File: src/rtl/change_dispenser.sv
// Greedy change dispenser: offers quarters/dimes/nickels/pennies one at a time under a valid/ack handshake.
// Defining CHANGE_DISPENSER_COINCNT_EN adds the coin_count output.
module change_dispenser #(
    parameter int unsigned ACK_TIMEOUT = 16
) (
    input  logic       clk,
    input  logic       reset,
    input  logic       start,
    input  logic [7:0] amount,
    input  logic       coin_ack,
    output logic       coin_valid,
    output logic       quarter_out,
    output logic       dime_out,
    output logic       nickel_out,
    output logic       penny_out,
    output logic [7:0] remaining,
    output logic       busy,
    output logic       done,
    output logic       error
`ifdef CHANGE_DISPENSER_COINCNT_EN
    ,
    output logic [7:0] coin_count
`endif
);

    typedef enum logic [1:0] {IDLE, OFFER, DONE, ERROR} state_t;

    // Timer value on the last cycle a coin may sit unacknowledged.
    localparam logic [7:0] TIMEOUT_LAST = 8'(ACK_TIMEOUT - 1);

    state_t     r_state;
    state_t     w_next_state;
    logic [7:0] r_remaining;
    logic [7:0] r_timer;
    logic       r_error;
    logic [7:0] w_coin_value;
    logic       w_offer;
    logic       w_accept;
    logic       w_timeout;
    logic       w_start;

    assign w_offer   = (r_state == OFFER);
    assign w_accept  = w_offer && coin_ack;
    assign w_timeout = w_offer && !coin_ack && (r_timer == TIMEOUT_LAST);
    assign w_start   = start && ((r_state == IDLE) || (r_state == ERROR));

    // Greedy pick from the registered balance, so the offer cannot change until the balance does.
    always_comb begin
        // NOTE: every output of a combinational block gets a default first, otherwise a latch is inferred.
        w_coin_value = 8'd1;
        quarter_out  = 1'b0;
        dime_out     = 1'b0;
        nickel_out   = 1'b0;
        penny_out    = 1'b0;
        if (r_remaining >= 8'd25) begin
            w_coin_value = 8'd25;
            quarter_out  = w_offer;
        end else if (r_remaining >= 8'd10) begin
            w_coin_value = 8'd10;
            dime_out     = w_offer;
        end else if (r_remaining >= 8'd5) begin
            w_coin_value = 8'd5;
            nickel_out   = w_offer;
        end else begin
            penny_out    = w_offer;
        end
    end

    always_comb begin
        w_next_state = r_state;
        case (r_state)
            IDLE, ERROR: begin
                if (w_start) w_next_state = (amount != 8'd0) ? OFFER : DONE;
            end
            OFFER: begin
                if (w_accept) begin
                    if (r_remaining == w_coin_value) w_next_state = DONE;
                end else if (w_timeout) begin
                    w_next_state = ERROR;
                end
            end
            DONE:    w_next_state = IDLE;
            default: w_next_state = IDLE;
        endcase
    end

    always_ff @(posedge clk) begin
        // NOTE: registers use non-blocking assignments so every flop samples pre-edge values.
        if (!reset) r_state <= IDLE;
        else        r_state <= w_next_state;
    end

    always_ff @(posedge clk) begin
        if (!reset) begin
            r_remaining <= 8'd0;
            r_timer     <= 8'd0;
            r_error     <= 1'b0;
        end else if (w_start) begin
            r_remaining <= amount;
            r_timer     <= 8'd0;
            r_error     <= 1'b0;
        end else if (w_accept) begin
            r_remaining <= r_remaining - w_coin_value;
            r_timer     <= 8'd0;
        end else if (w_timeout) begin
            r_timer     <= 8'd0;
            r_error     <= 1'b1;
        end else if (w_offer) begin
            r_timer     <= r_timer + 8'd1;
        end
    end

`ifdef CHANGE_DISPENSER_COINCNT_EN
    logic [7:0] r_coin_count;

    always_ff @(posedge clk) begin
        if (!reset)        r_coin_count <= 8'd0;
        else if (w_start)  r_coin_count <= 8'd0;
        else if (w_accept) r_coin_count <= r_coin_count + 8'd1;
    end

    assign coin_count = r_coin_count;
`endif

    assign coin_valid = w_offer;
    assign busy       = w_offer;
    assign done       = (r_state == DONE);
    assign error      = r_error;
    assign remaining  = r_remaining;

endmodule

File: config.mk
export PLATFORM = ihp-sg13g2
export DESIGN_NAME = change_dispenser
export DESIGN_NICKNAME = d
export VERILOG_FILES = /design/src/rtl/change_dispenser.sv
export SDC_FILE = /design/constraint.sdc
export NUM_CORES = 1
export LEC_CHECK = 0
export BUFFER_PORTS_ARGS = -buffer_cell sg13g2_buf_2
export CORE_MARGIN = 25
export CORE_UTILIZATION = 58
export DETAILED_ROUTE_END_ITERATION = 6
export PLACE_DENSITY = 0.81
export SETUP_SLACK_MARGIN = 0.05
export SYNTH_ARGS = -nofsm -noshare
export SYNTH_HDL_FRONTEND = slang
export SYNTH_SLANG_ARGS = --single-unit
export TNS_END_PERCENT = 1
File: constraint.sdc
create_clock -name clk -period 1.5 [get_ports clk]
set_clock_uncertainty 0.2 [all_clocks]
set_input_delay 0.3 -clock clk [delete_from_list [all_inputs] [get_ports clk]]
set_output_delay 0.3 -clock clk [all_outputs]
set_load 0.01 [all_outputs]
File: ihp-sg13g2_excerpts/config.mk
# Some lines of ihp-sg13g2/config.mk
# The design's config.mk overrides what is set with ?=.
export DONT_USE_CELLS += \
sg13g2_lgcp_1 \
sg13g2_sighold \
sg13g2_slgcp_1 \
sg13g2_dfrbp_2
export IO_PLACER_V ?= Metal2
export IO_PLACER_H ?= Metal3
export MIN_ROUTING_LAYER    ?= Metal2
export MAX_ROUTING_LAYER    ?= Metal5
File: ihp-sg13g2_excerpts/tech.lef
# Some lines of ihp-sg13g2/lef/sg13g2_tech.lef
LAYER Metal1
  TYPE ROUTING ;
  DIRECTION HORIZONTAL ;
  PITCH 0.42 ;
  WIDTH 0.16 ;
END Metal1
LAYER Metal2
  TYPE ROUTING ;
  DIRECTION VERTICAL ;
  PITCH 0.48 ;
  WIDTH 0.20 ;
END Metal2
LAYER Metal3
  TYPE ROUTING ;
  DIRECTION HORIZONTAL ;
  PITCH 0.42 ;
  WIDTH 0.20 ;
END Metal3
LAYER Metal4
  TYPE ROUTING ;
  DIRECTION VERTICAL ;
  PITCH 0.48 ;
  WIDTH 0.20 ;
END Metal4
LAYER Metal5
  TYPE ROUTING ;
  DIRECTION HORIZONTAL ;
  PITCH 0.42 ;
  WIDTH 0.20 ;
END Metal5
# Some lines of ihp-sg13g2/lef/sg13g2_stdcell.lef
SITE CoreSite
  CLASS CORE ;
  SIZE 0.48 BY 3.78 ;
END CoreSite
File: ihp-sg13g2_excerpts/setRC.tcl
# Some lines of ihp-sg13g2/setRC.tcl
# kohm/um and pF/um, for estimates until the routed wires are extracted.
set_layer_rc -layer Metal2 -resistance 2.53519E-03 -capacitance 1.69121E-04
set_layer_rc -layer Metal3 -resistance 1.54329E-03 -capacitance 1.82832E-04
set_layer_rc -layer Metal4 -resistance 6.31424E-04 -capacitance 1.66454E-04
set_layer_rc -layer Metal5 -resistance 6.84051E-04 -capacitance 8.57431E-05
set_wire_rc -signal -resistance 2.07259E-03 -capacitance 1.73072E-04
set_wire_rc -clock -resistance 2.48603E-03 -capacitance 1.44812E-04
File: ihp-sg13g2_excerpts/cells.lib
/* Parts of the Liberty data used for synthesis and timing (excerpt, values as in the source). It
   holds, for a selection of cell families, the type with the most instances after synthesis of the
   first run. Some cells of the worst setup path after synthesis of the first run are included. Some
   of that path's arcs have their delay table, in full. Other cells, attributes and tables are
   omitted. */
/* ihp-sg13g2/lib/sg13g2_stdcell_typ_1p20V_25C.lib */
library (sg13g2_stdcell_typ_1p20V_25C) {
  delay_model : table_lookup;
  capacitive_load_unit (1,pf);
  leakage_power_unit : "1pW";
  time_unit : "1ns";
  voltage_unit : "1V";
  nom_temperature : 25;
  nom_voltage : 1.2;
  operating_conditions (sg13g2_stdcell_typ_1p20V_25C) {
    process : 1;
    temperature : 25;
    voltage : 1.2;
  }
  lu_table_template (TIMING_DELAY_7x7ds1) {
    variable_1 : input_net_transition;
    variable_2 : total_output_net_capacitance;
  }
  cell (sg13g2_a21oi_1) {
    area : 9.072;
    cell_leakage_power : 114.477;
    pin (Y) {
      direction : "output";
      function : "!((A1*A2)+B1)";
    }
    pin (A1) {
      direction : "input";
      capacitance : 0.00301392;
      rise_capacitance : 0.00298592;
      fall_capacitance : 0.00304192;
    }
    pin (A2) {
      direction : "input";
      capacitance : 0.00304949;
      rise_capacitance : 0.00309582;
      fall_capacitance : 0.00300316;
    }
    pin (B1) {
      direction : "input";
      capacitance : 0.00287829;
      rise_capacitance : 0.0029488;
      fall_capacitance : 0.00280779;
    }
  }
  cell (sg13g2_buf_1) {
    area : 7.2576;
    pin (X) {
      direction : "output";
      function : "A";
      timing () {
        related_pin : "A";
        timing_sense : positive_unate;
        timing_type : combinational;
        cell_rise (TIMING_DELAY_7x7ds1) {
          index_1 ("0.0186, 0.0966, 0.174, 0.3294, 0.6408, 1.263, 2.5074");
          index_2 ("0.001, 0.0234, 0.039, 0.0648, 0.108, 0.18, 0.3");
          values ( \
            "0.0497009, 0.115315, 0.158891, 0.230819, 0.350969, 0.551218, 0.884669", \
            "0.0829743, 0.149228, 0.192875, 0.26469, 0.385024, 0.585176, 0.91895", \
            "0.103788, 0.170779, 0.214343, 0.286279, 0.406452, 0.606907, 0.940268", \
            "0.132908, 0.202704, 0.246186, 0.317797, 0.437829, 0.63809, 0.971759", \
            "0.172056, 0.249008, 0.292117, 0.363637, 0.483223, 0.683356, 1.01661", \
            "0.224761, 0.315172, 0.358203, 0.429152, 0.5489, 0.747993, 1.08054", \
            "0.295565, 0.406667, 0.45348, 0.525325, 0.64542, 0.845755, 1.1786" \
          );
        }
      }
    }
    pin (A) {
      direction : "input";
      capacitance : 0.00226339;
      rise_capacitance : 0.00229273;
      fall_capacitance : 0.00223405;
    }
  }
  cell (sg13g2_dfrbpq_1) {
    area : 48.9888;
    cell_leakage_power : 510.516;
    pin (Q) {
      direction : "output";
      function : "IQ";
    }
    pin (CLK) {
      direction : "input";
      capacitance : 0.00276968;
      rise_capacitance : 0.00296935;
      fall_capacitance : 0.00253673;
    }
    pin (D) {
      direction : "input";
      capacitance : 0.00141962;
      rise_capacitance : 0.00140953;
      fall_capacitance : 0.00142972;
    }
    pin (RESET_B) {
      direction : "input";
      capacitance : 0.00508666;
      rise_capacitance : 0.00509659;
      fall_capacitance : 0.00507838;
    }
    ff (IQ,IQN) {
      clear : "RESET_B'";
      clocked_on : "CLK";
      next_state : "D";
    }
  }
  cell (sg13g2_nand2_1) {
    area : 7.2576;
    cell_leakage_power : 81.2456;
    pin (Y) {
      direction : "output";
      function : "!(A*B)";
    }
    pin (A) {
      direction : "input";
      capacitance : 0.00288593;
      rise_capacitance : 0.00292764;
      fall_capacitance : 0.00284422;
    }
    pin (B) {
      direction : "input";
      capacitance : 0.00297812;
      rise_capacitance : 0.00309603;
      fall_capacitance : 0.0028602;
    }
  }
  cell (sg13g2_nor2_1) {
    area : 7.2576;
    cell_leakage_power : 82.9235;
    pin (Y) {
      direction : "output";
      function : "!(A+B)";
      timing () {
        related_pin : "B";
        timing_sense : negative_unate;
        timing_type : combinational;
        cell_rise (TIMING_DELAY_7x7ds1) {
          index_1 ("0.0186, 0.0966, 0.174, 0.3294, 0.6408, 1.263, 2.5074");
          index_2 ("0.001, 0.0234, 0.039, 0.0648, 0.108, 0.18, 0.3");
          values ( \
            "0.0354437, 0.167884, 0.257977, 0.406183, 0.654438, 1.06774, 1.75696", \
            "0.0583183, 0.203188, 0.293381, 0.442158, 0.690831, 1.10461, 1.79402", \
            "0.0706742, 0.236449, 0.327929, 0.476635, 0.725244, 1.14, 1.82824", \
            "0.0875366, 0.294866, 0.395804, 0.54924, 0.798443, 1.21217, 1.90141", \
            "0.110238, 0.382659, 0.507416, 0.682432, 0.944948, 1.36212, 2.05097", \
            "0.139966, 0.503209, 0.664244, 0.885028, 1.19355, 1.64636, 2.34522", \
            "0.178398, 0.659607, 0.878351, 1.16965, 1.5666, 2.11326, 2.89652" \
          );
        }
      }
    }
    pin (A) {
      direction : "input";
      capacitance : 0.00304068;
      rise_capacitance : 0.00301218;
      fall_capacitance : 0.00306918;
    }
    pin (B) {
      direction : "input";
      capacitance : 0.00291906;
      rise_capacitance : 0.00299277;
      fall_capacitance : 0.00284534;
    }
  }
  cell (sg13g2_o21ai_1) {
    area : 9.072;
    cell_leakage_power : 126.64;
    pin (Y) {
      direction : "output";
      function : "!((A1+A2)*B1)";
      timing () {
        related_pin : "A2";
        timing_sense : negative_unate;
        timing_type : combinational;
        cell_fall (TIMING_DELAY_7x7ds1) {
          index_1 ("0.0186, 0.0966, 0.174, 0.3294, 0.6408, 1.263, 2.5074");
          index_2 ("0.001, 0.0234, 0.039, 0.0648, 0.108, 0.18, 0.3");
          values ( \
            "0.0393224, 0.133673, 0.19786, 0.304057, 0.481726, 0.777599, 1.27088", \
            "0.0625656, 0.168741, 0.233757, 0.340186, 0.518086, 0.81456, 1.30742", \
            "0.0752713, 0.197652, 0.26575, 0.373535, 0.551716, 0.848064, 1.34173", \
            "0.0903018, 0.244209, 0.320506, 0.435625, 0.617644, 0.914489, 1.40805", \
            "0.105905, 0.314431, 0.408094, 0.540585, 0.739224, 1.04678, 1.54334", \
            "0.119384, 0.412472, 0.536391, 0.703169, 0.938571, 1.28172, 1.80436", \
            "0.127418, 0.532428, 0.707497, 0.935265, 1.23622, 1.65535, 2.25106" \
          );
        }
      }
    }
    pin (A1) {
      direction : "input";
      capacitance : 0.00337155;
      rise_capacitance : 0.00346418;
      fall_capacitance : 0.00327892;
    }
    pin (A2) {
      direction : "input";
      capacitance : 0.0033406;
      rise_capacitance : 0.00352754;
      fall_capacitance : 0.00315366;
    }
    pin (B1) {
      direction : "input";
      capacitance : 0.00320963;
      rise_capacitance : 0.00329962;
      fall_capacitance : 0.00311964;
    }
  }
}
* Word level (Yosys, flattened, before mapping)
Cells that the tools add are included.
Word-level totals: register bits 19, bits of input ports 12, output and inout port bits 16, word-level logic and storage cells 53
Cells by class: add/sub/neg operators 2, order comparisons 3, equality and inequality tests 8, mux-type cells 20, bitwise gates (word level) 2, reductions and logical operators 14
Operators by type and width (count):
- $mux 8 | 2
- $mux 2 | 5
- $mux 1 | 9
- $add 8x1->8 const B | 1
- $eq 8x4->1 const B | 1
- $eq 8x8->1 | 1
- $ge 8x3->1 const B | 1
- $ge 8x4->1 const B | 1
- $ge 8x5->1 const B | 1
- $reduce_bool 8->1 | 1
- $sub 8x8->8 | 1
- $pmux 2 s3 | 1
- $mux 5 | 1
- $eq 2x2->1 const B | 2
- $logic_and 1x1->1 | 4
- $mux 4 | 1
- $reduce_or 2->1 | 2
- $reduce_or 4->1 | 1
- $mux 3 | 1
- $ne 3x1->1 const B | 1
- $ne 3x2->1 const B | 1
- $reduce_and 3->1 | 1
- $eq 2x1->1 const B | 1
- $logic_not 2->1 | 1
- 6 further kinds | 7

* Longest topological paths before layout
Gate-level depths: netlist of the first run.
word-level depth 8, gate-level depth with buffers 7, mapped depth without buffers 6

* Worst setup path after synthesis of the first run
Ideal clock, no wire load.
kind reg2out, from register r_remaining[1], in the netlist remaining[1], to output nickel_out, data arrival time 0.755 ns, data required time 1.000 ns, path slack 0.245 ns, stages on the path, launching flop included 6, path buffers 1, cells stage by stage dfrbpq_1 -> buf_1 -> o21ai_1 -> nor2_1 -> a21oi_1 -> nor3_1
Between the ends: word-level cells in the longest chain between the ends 4, elaborated cells between the ends (all ways) 6, classes of those cells order compare (3); mux (3)
Ends and longest elaborated chain:
- from (decl) | RTL line 33 | logic [7:0] r_remaining;
- from (signal assigned) | RTL line 99 | r_remaining <= amount;
- from (signal assigned) | RTL line 103 | r_remaining <= r_remaining - w_coin_value;
- $ge 8x3->1 | RTL line 61 | end else if (r_remaining >= 8'd5) begin
- $mux 1 | RTL line 61
- $mux 1 | RTL line 58 | end else if (r_remaining >= 8'd10) begin
- $mux 1 (*) | RTL line 55 | if (r_remaining >= 8'd25) begin
- to (decl) | RTL line 14 | output logic nickel_out,
Every way passes the cells marked *; elsewhere a longest branch is shown, timed or not.

* Final worst setup path of the first run
from register r_remaining[5], in the netlist remaining[5], to output nickel_out
Same word-level chain as after synthesis.

* The excerpt's cells in the synthesized netlist of the first run
Cells by type:
- o21ai_1 | count 28, total area 254.0 um2
- nor2_1 | count 20, total area 145.2 um2
- dfrbpq_1 | count 19, total area 930.8 um2
- a21oi_1 | count 18, total area 163.3 um2
- nand2_1 | count 16, total area 116.1 um2
- buf_1 | count 7, total area 50.8 um2
- other types (31) | count 104, total area 1171.9 um2
- all cells | count 212, total area 2832.1 um2

* Slew, load and delay along the worst setup path after synthesis of the first run
Ideal clock, no wire load.
Launch: kind reg2out, launch clock arrival 0.0000 ns
Arcs:
- dfrbpq_1 | timing arc CLK -> Q, transitions rise -> rise, input transition 0.0000 ns, load capacitance 0.0294 pF, arc delay 0.2290 ns
- buf_1 | timing arc A -> X, transitions rise -> rise, input transition 0.1270 ns, load capacitance 0.0305 pF, arc delay 0.1774 ns
- o21ai_1 | timing arc A2 -> Y, transitions rise -> fall, input transition 0.1326 ns, load capacitance 0.0075 pF, arc delay 0.1014 ns
- nor2_1 | timing arc B -> Y, transitions fall -> rise, input transition 0.0742 ns, load capacitance 0.0030 pF, arc delay 0.0640 ns
- a21oi_1 | timing arc B1 -> Y, transitions rise -> fall, input transition 0.0540 ns, load capacitance 0.0028 pF, arc delay 0.0373 ns
- nor3_1 | timing arc C -> Y, transitions fall -> rise, input transition 0.0477 ns, load capacitance 0.0100 pF, arc delay 0.1457 ns
At the end point: data arrival time 0.7548 ns, data required time 1.0000 ns, path slack 0.2452 ns

==> impl_metrics.toml, run 1 <==
[critical_path]
crit_path_end_kind = "primary output"
cp.arrival_ns = 0.87
start_kind = "register"
critPathTopFamily = "simple AND/OR/NAND/NOR gates"
path_buf_inv = 1
reg2reg_depth = 7
r2r-end = "remaining[6]"
cp.required_ns = 1.00
path_class = "reg2out"
path_cells = "nor3_2 > nand2_2 > nor3_1 > buf_2"
critPathMaxStageDelay_ns = 0.24
worstReg2RegStart = "r_state[1]"
cp_slowest_cell = "dfrbpq_2"
reg2reg_slack_ns = 0.15
worstPathMaxFanout = 7

[timing]
drv_fanout = 0
holdWs_ns = 0.08771
clock.fmax_ghz = 0.7281
final.setup.tns_ns = 0
min_period_over_period_pct = 91.56
tightest_slew_ns = 0.2950
worst_slew_margin_rel_pct = 88.24
rsz0062_at_grt = "true"
hold_viol_final = 0
setup_viol = 0
slew_violations = 0
period_needed_ns = 1.373

[min_path]
holdPathEnd = "r_timer[0]"
hp-start = "reset"
whs_path_depth = 3
holdCritPathClass = "in2reg"

[die]
start_util_pct = 60.22
die_w_um = 119.9
dieArea_mm2 = 0.01437
die_h_um = 119.9
tapcell.inserted = 0
rows = 18
io_pins = 28
core_area_mm2 = 0.004703

[clock_tree]
cts_tree = "done"
cts_max_path_buffers = 2
cts_hold_buf = 0
cts_buffers = 5
path_clk_slew_ns = 0.07
clock_latency_ns = 0.20
cts_root_buf = "buf_2"
cts.sinks = 19
htree_levels = 2

[synth]
netlist.area_leader.share_pct = 32.87
yosysMostFrequentCell = "o21ai_1"
synth_ff_type = "dfrbpq_1"
yosysSeqAreaShare_pct = 32.87
ys_warn_count = 1
yosys.area.top_type = "dfrbpq_1"
syn_avg_cell_area_um2 = 13.36
synth_area_leaders = "dfrbpq_1 33%, o21ai_1 9.0%, a21oi_1 5.8%, nor2_1 5.1%, nand2_1 4.1%"
synthDistinctLibCells = 37
syn-cell-area_mm2 = 0.002832
synth_cells = 212
synth_common_cells = "28 x o21ai_1, 20 x nor2_1, 19 x dfrbpq_1"
synth_seq_cells = 19

[global_routing]
grt_pass1_vias = 1635
grt_max_degree = 9
grt_pass1_wl_um = 10030
gr-total-overflow = 0
grt_antenna_before_repair = 0
track_usage_pct = 6.305

[layout]
final_util_pct = 73.50
area_growth_pct = 22.04
layout-drive-gt1-share_pct = 22.38
register_area_um2 = 947.1
fillerInstances = 257
antenna_cells = 0
finalNetCount = 299
multi_input_area_mm2 = 0.001715

[placed_design]
place_hpwl_um = 4887
routabilityCongestion = 0.5118
port_buffers = 27

[power_and_ir_drop]
combPwrFrac_pct = 35.3
p_int_mw = 1.031
vdd_drop_max_uv = 2828
power_switching_mw = 0.4624
power.density_mw_per_mm2 = 432.0
clockPowerShare_pct = 12.6
power_frac_seq_pct = 52.1
p_leak_nw = 89.87
swShare_pct = 30.97
power_mw = 1.493

[drt]
dr_total_vias = 1746
ant_nets = 0
vias_per_cell = 6.105
wirelength_um = 6483
dr.first_iter.drc_count = 213
drc = 0
drt_first_pass_iters = 4
post_drt_wl_per_cell_um = 22.67

[job]
maxCapViolations = 0

[status]
outcome = "finished, final reports clean"
-- cells by family after synthesis --
group           after synthesis  share of synthesized area, %
simple gates                 98                         32.80
compound gates               59                         20.37
buf+inv                      23                         7.175
flops                        19                         32.87
xor+xnor                      9                         4.613
mux                           3                         1.922
other cells                   1                        0.2563
-- worst max-delay path by stage --
stage | to | from | cells after the start | slack [ns]
5_1_grt | quarter_out | remaining[2] | 4 | 0.04
6_report | nickel_out | remaining[5] | 4 | 0.13
3_5_place_dp | remaining[1] | remaining[5] | 6 | 0.15
3_3_place_gp | remaining[6] | start | 6 | 0.20
2_1_floorplan | nickel_out | remaining[1] | 5 | 0.25
4_1_cts | quarter_out | remaining[4] | 5 | 0.03
-- power groups by stage --
stage	clock network, mW	registers [mW]	logic (mW)
final	0.188	0.778	0.527
after global routing	0.217	0.781	0.581
after CTS	0.193	0.772	0.467
after detailed placement	0	0.781	0.457
after global placement	0	0.780	0.457
after floorplan	0	0.776	0.332
-- what timing repair did --
item,4_1_cts,5_1_grt
pin swaps,0,5
resized for setup,3,16
endpoints found under the setup margin,6,11
setup buffers,3,14
-- registers in the layout (all words and copies together), names as in the netlist --
signal     count
remaining      8
error          1
r_timer        8
r_state        2
-- per-layer routing --
| layer | vias to the layer above | track usage, % | wire length, um |
|---|---|---|---|
| Metal1 | 888 | - | - |
| Metal2 | 771 | 15.76 | 3068 |
| Metal3 | 78 | 10.12 | 2956 |
| Metal4 | 9 | 0 | 390 |
| Metal5 | - | 0 | 68 |
-- through the flow --
stage	setup WS [ns]	instances	area (um^2)
floorplan	0.2451	230	2963
detailed placement	0.1474	263	3210
global route	0.04097	286	3456
CTS	0.03360	272	3295
finish	0.1265	286	3456
global placement	0.1956	263	3210
-- worst min-delay path: stages --
cell and delay, ns:
buf_2 0.08, nand2_2 0.05, a21oi_1 0.03
-- area by class of cell --
class                      instances  area share (%)
multi-input combinational        169           49.61
sequential                        19           27.40
timing repair buffer              65           16.06
tie                               19           3.990
inverter                           8           1.470
clock buffer                       5           1.312
clock inverter                     1          0.1575
-- cells in the final DEF (no fill, tap or decap), drive strengths merged, types with 4 or more instances in the layout --
cell type,Yosys,layout
buf,15,70
o21ai,28,28
nor2,27,27
tiehi,1,19
dfrbpq,19,19
a21oi,18,18
nand2,17,17
nand3,10,10
inv,8,9
nand2b,8,8
nor4,7,7
a22oi,6,6
xor2,6,6
nor3,6,6
a21o,4,4
nand3b,4,4
nand4,4,4
and2,4,4
No activity file was read; power rests on OpenSTA's default activity.
==> run 2, diff against run 1 <==
--- a/config.mk
+++ b/config.mk
@@ -5,11 +5,12 @@
 export SDC_FILE = /design/constraint.sdc
 export NUM_CORES = 1
 export LEC_CHECK = 0
+export ABC_AREA = 1
 export BUFFER_PORTS_ARGS = -buffer_cell sg13g2_buf_2
 export CORE_MARGIN = 25
-export CORE_UTILIZATION = 58
+export CORE_UTILIZATION = 55
 export DETAILED_ROUTE_END_ITERATION = 6
-export PLACE_DENSITY = 0.81
+export PLACE_DENSITY = 0.79
 export SETUP_SLACK_MARGIN = 0.05
 export SYNTH_ARGS = -nofsm -noshare
 export SYNTH_HDL_FRONTEND = slang
==> run 2 against run 1 <==
The flow now finishes with violations (setup timing). Synthesized cell count is 15% lower. Worst setup slack worse by 0.20 ns. Critical path depth increased by 13. Global-route usage fell by 0.38 points.
==> impl_metrics.toml, run 2 <==
[die]
die_h_um = 114.3
dieArea_mm2 = 0.01306
rows = 16
tapcell.inserted = 0
core_area_mm2 = 0.003832
die_w_um = 114.3
start_util_pct = 59.28
io_pins = 28

[timing]
hold_viol_final = 0
setup_viol = 10
period_needed_ns = 1.570
fin_ws_ns = -0.07003
slew_violations = 0
worst_slew_margin_rel_pct = 92.76
rsz0062_at_grt = "true"
min_period_over_period_pct = 104.7
drv_fanout = 0
clock.fmax_ghz = 0.6369
tightest_slew_ns = 0.1815

[synth]
synthMuxAreaShare_pct = 0
yosysMostFrequentCell = "nand2_1"
synth_comb_area_leader = "simple AND/OR/NAND/NOR gates"
synth_xor_area_share_pct = 1.278
synth_cells = 181
netlist.area_leader.share_pct = 40.98
synthDistinctLibCells = 22
synth_compound_area_share_pct = 14.68
synth_ff_type = "dfrbpq_1"
syn_avg_cell_area_um2 = 12.55
syn-cell-area_mm2 = 0.002272
synth_area_leaders = "dfrbpq_1 41%, nand2_1 9.6%, nor2_1 7.0%, inv_1 6.5%, a21oi_1 5.6%"
yosysSeqAreaShare_pct = 40.98
synth_common_cells = "30 x nand2_1, 27 x inv_1, 22 x nor2_1"
ys_warn_count = 1
yosys.area.top_type = "dfrbpq_1"
synth_seq_cells = 19
synth_simple_gate_area_share_pct = 34.99

[global_routing]
grt_antenna_before_repair = 0
grt_pass1_wl_um = 8510
gr-total-overflow = 0
grt_pass1_vias = 1401
track_usage_pct = 5.922
grt_max_degree = 9

[critical_path]
crit_path_end_kind = "register"
cp.required_ns = 1.37
path_class = "reg2reg"
cp.arrival_ns = 1.44
worstPathMaxFanout = 4
start_kind = "register"

[clock_tree]
cts_buffers = 5
path_clk_slew_ns = 0.06
htree_levels = 2
cts.sinks = 19
cts_root_buf = "buf_2"
cts_hold_buf = 0
clock_latency_ns = 0.20
cts_tree = "done"
cts_max_path_buffers = 2

[layout]
final_common_cell = "buf_1"
layout.cells.non_filler = 277
finalNetCount = 289
register_area_um2 = 945.3
fillerInstances = 163
area_growth_pct = 38.34
antenna_cells = 0
layout-drive-gt1-share_pct = 30.69
final_cell_mix = "39 x buf_1, 38 x buf_2, 24 x inv_1, 24 x nand2_1, 19 x tiehi"
multi_input_area_mm2 = 0.001219

[status]
outcome = "complete, but fails checks"
violations = "setup timing"

[power_and_ir_drop]
power_frac_seq_pct = 34.9
power_switching_mw = 1.018
swShare_pct = 40.27
p_leak_nw = 63.18
vdd_drop_max_uv = 8843
p_int_mw = 1.510
clockPowerShare_pct = 7.4
power_mw = 2.528
power.density_mw_per_mm2 = 804.3
combPwrFrac_pct = 57.7

[placed_design]
place_inst = 245
place_hpwl_um = 4153
port_buffers = 27
routabilityCongestion = 0.5427

[drt]
route.metal4.wl_um = 475
vias_per_cell = 5.552
wl_metal2_um = 2665
drt_first_pass_iters = 4
drc = 0
wl_metal3_um = 2358
dr.first_iter.drc_count = 170
ant_nets = 0
dr_total_vias = 1538
post_drt_wl_per_cell_um = 19.85
wirelength_um = 5499

[min_path]
holdCritPathClass = "in2reg"

[job]
maxCapViolations = 0
[run 2: what timing repair did]
item / CTS / global route
setup endpoints to repair: 18 / 22
pin swaps: 10 / 7
setup buffers: 10 / 15
gates resized for setup: 14 / 17
[run 2: critical path, cell delays in order (launching register included)]
cell and delay [ns]:
dfrbpq_2 0.20, nor2_2 0.07, nand3_1 0.08, buf_2 0.11, nor2b_2 0.05, nand2_2 0.05, buf_2 0.09, nand2_2 0.04
nand2_2 0.06, nand2_2 0.06, nand2_2 0.06, nand2_2 0.04, nand2_2 0.07, nand2_2 0.05, nand2_1 0.05, nand2_1 0.04
nand2_1 0.07, a21oi_2 0.06
[run 2: metrics by stage]
step | hold slack, ns | area (um^2) | utilization, % | TNS (ns) | setup WS, ns
6_report | 0.08201 | 3143 | 82.01 | -0.4251 | -0.07003
4_1_cts | 0.05985 | 2965 | 77.37 | -0.02178 | -0.009670
2_1_floorplan | 0.07024 | 2406 | - | 0 | 0.05084
5_1_grt | 0.07786 | 3143 | 82.01 | -1.758 | -0.1917
3_5_place_dp | 0.09152 | 2792 | 72.87 | -0.2410 | -0.06345
3_3_place_gp | 0.07935 | 2792 | 72.87 | 0 | 0.02680
[run 2: cell families after synthesis]
logic type / after synthesis
and+or+nand+nor: 94
DFF: 19
buffers and inverters: 31
other: 1
xor gates and xnor gates: 2
AOI/OAI and AO/OA: 34
[run 2: final timing paths]
check / start / endpoint / slack [ns] / cells past startpoint
hold reg to reg: r_timer[1] / r_timer[1] / 0.10 / 2
setup / recovery: remaining[6] / remaining[6] / -0.07 / 17
setup reg to reg: remaining[6] / remaining[6] / -0.07 / 17
hold / removal: reset / r_state[1] / 0.08 / 3
[run 2: power groups by stage]
| stage | clock network [mW] | logic (mW) | registers (mW) |
|---|---|---|---|
| 3_3_place_gp | 0 | 1.12 | 0.879 |
| 6_report | 0.187 | 1.46 | 0.881 |
| 2_1_floorplan | 0 | 0.738 | 0.902 |
| 4_1_cts | 0.189 | 1.29 | 0.879 |
| 5_1_grt | 0.208 | 1.60 | 0.891 |
| 3_5_place_dp | 0 | 1.16 | 0.883 |
[run 2: final cells by class]
class                   count  area share [%]
clock buffers               6           1.674
clock inverters             1          0.1732
inverters                  29           5.370
multi-input cells         130           38.80
flip-flops and latches     19           30.08
tie cells                  19           4.388
repair buffers             73           19.52
[run 2: per-layer routing]
layer	share of wire, %	up-vias	GRT usage, %
Metal4	8.6	0	0.07471
Metal3	43	105	8.809
Metal2	48	656	15.61
Metal5	0	-	0
Metal1	-	777	-
==> run 3, diff against run 2 <==
--- a/config.mk
+++ b/config.mk
@@ -8,9 +8,9 @@
 export ABC_AREA = 1
 export BUFFER_PORTS_ARGS = -buffer_cell sg13g2_buf_2
 export CORE_MARGIN = 25
-export CORE_UTILIZATION = 55
+export CORE_UTILIZATION = 45
 export DETAILED_ROUTE_END_ITERATION = 6
-export PLACE_DENSITY = 0.79
+export PLACE_DENSITY = 0.67
 export SETUP_SLACK_MARGIN = 0.05
 export SYNTH_ARGS = -nofsm -noshare
 export SYNTH_HDL_FRONTEND = slang
==> run 3 against run 2 <==
The run still ends with setup timing unresolved. Clock-buffer cell count rose by 1. Maximum frequency rose by 0.71%. Clock power increased by 40%. Wire length decreased by 3.0%. Core utilization fell by 20 points. Sequential share of layout area is 1.3 points higher. Design area fell by 5.0%. Final cell count is 6.1% lower. Worst hold slack improved by 0.0034 ns. Total power is 3.3% lower. Critical endpoint is now r_state[1].
==> impl_metrics.toml, run 3 (synthesized netlist as in run 2, its figures left out) <==
[status]
outcome = "complete, but fails checks"
violations = "setup timing"

[clock_tree]
cts_max_path_buffers = 2
cts_root_buf = "buf_4"
cts.sinks = 19
clock_latency_ns = 0.19
htree_levels = 2
cts_buffers = 5
cts_tree = "done"
cts_hold_buf = 0
path_clk_slew_ns = 0.04

[global_routing]
grt_max_degree = 9
grt_pass1_vias = 1395
grt.metal2_usage_pct = 14.82
metal3_usage_pct = 7.238
grt-busiest-layer = "Metal2"
track_usage_pct = 5.285
grt_antenna_before_repair = 0
grt_pass1_wl_um = 8438
gr-usage-metal4_pct = 0
gr-total-overflow = 0

[power_and_ir_drop]
p_int_mw = 1.467
clockPowerShare_pct = 10.7
p_leak_nw = 121.1
combPwrFrac_pct = 53.6
vdd_drop_max_uv = 6885
power.density_mw_per_mm2 = 818.1
power_frac_seq_pct = 35.7
power_switching_mw = 0.9756
swShare_pct = 39.93

[timing]
slew_violations = 0
setup_viol = 6
drv_fanout = 0
period_needed_ns = 1.559
rsz0062_at_grt = "true"
clock.fmax_ghz = 0.6414
min_period_over_period_pct = 103.9
tightest_slew_ns = 0.3041
worst_slew_margin_rel_pct = 87.87
hold_viol_final = 0
fin_ws_ns = -0.05898

[drt]
post_drt_wl_per_cell_um = 20.52
drt_first_pass_iters = 4
vias_per_cell = 5.462
dr.first_iter.drc_count = 93
drc = 0
ant_nets = 0
dr_total_vias = 1420
wirelength_um = 5336

[layout]
area_growth_pct = 31.47
fillerInstances = 295
final_common_cell = "buf_1"
final_cell_mix = "29 x buf_1, 28 x inv_1, 27 x buf_2, 25 x nand2_1, 19 x tiehi"
antenna_cells = 0
final_util_pct = 62.21
layout-drive-gt1-share_pct = 25.38
finalNetCount = 271

[placed_design]
routabilityCongestion = 0.5211
port_buffers = 27
place_hpwl_um = 4351
preCtsSetupSlack_ns = -0.03933

[die]
rows = 18
dieArea_mm2 = 0.01465
die_h_um = 121.1
tapcell.inserted = 0
start_util_pct = 47.32
io_pins = 28
die_w_um = 121.1
core_area_mm2 = 0.004801

[min_path]
holdCritPathClass = "in2reg"

[critical_path]
path_class = "reg2reg"
start_kind = "register"
crit_path_end_kind = "register"
cp.arrival_ns = 1.44
cp.required_ns = 1.38
reg2reg_slack_ns = -0.06
worstPathMaxFanout = 4

[job]
maxCapViolations = 0
run 3: cell count changes in the layout (fill, tap and decap cells not counted), sizes merged:
cell and delta:
buf -17
run 3: path summary, 6_finish.rpt:
path | endpoint | cells past startpoint | start
worst max-delay path | r_state[1] | 13 | remaining[6]
worst min-delay path | r_state[1] | 3 | reset
worst max register to register | r_state[1] | 13 | remaining[6]
worst min register to register | r_timer[1] | 2 | r_timer[1]
run 3: metal layers:
metal | wire length, um | up-vias
Metal1 | - | 748
Metal2 | 2885 | 611
Metal3 | 2079 | 61
Metal4 | 371 | 0
Metal5 | 0 | -
run 3: worst max-delay path, stage by stage, from the launching register on:
cell and delay (ns):
dfrbpq_2 0.19, nor2_2 0.07, nand3_1 0.09, buf_4 0.10
nor2b_2 0.05, nand2_2 0.07, nand3_1 0.07, nand2_2 0.09
inv_2 0.04, nand3_1 0.07, o21ai_1 0.12, nand2_2 0.10
o21ai_1 0.13, a21oi_2 0.05
run 3: through the flow:
stage,TNS [ns],std cells,power [mW],cell area (um^2),hold WS [ns]
after floorplan,0,199,1.640,2406,0.07024
after global placement,0,248,2.048,2818,0.08317
after detailed placement,-0.1217,248,2.077,2818,0.09647
after CTS,-0.1056,259,2.401,2961,0.07193
after global routing,-1.652,260,2.626,2987,0.07384
final,-0.2027,260,2.443,2987,0.08545
run 3: layout make-up:
cell class	instances	area (um^2)	share of cell area (%)
Tie cell	19	137.9	4.617
Clock inverter	1	5.443	0.1823
Clock buffer	7	87.09	2.916
Sequential cell	19	938.0	31.41
Inverter	29	161.5	5.407
Timing Repair Buffer	55	455.4	15.25
Multi-Input combinational cell	130	1201	40.22
run 3: power by group through the flow:
stage,Combinational [mW],Sequential [mW],Clock [mW]
after floorplan,0.738,0.902,0
after global placement,1.17,0.873,0
after detailed placement,1.20,0.876,0
after CTS,1.26,0.870,0.270
after global routing,1.45,0.879,0.293
final,1.31,0.871,0.262
run 3: timing repair:
action / in CTS / in global routing
pin swaps: 7 / 3
endpoints found under the setup margin: 10 / 22
setup buffers: 3 / 1
resized for setup: 8 / 5
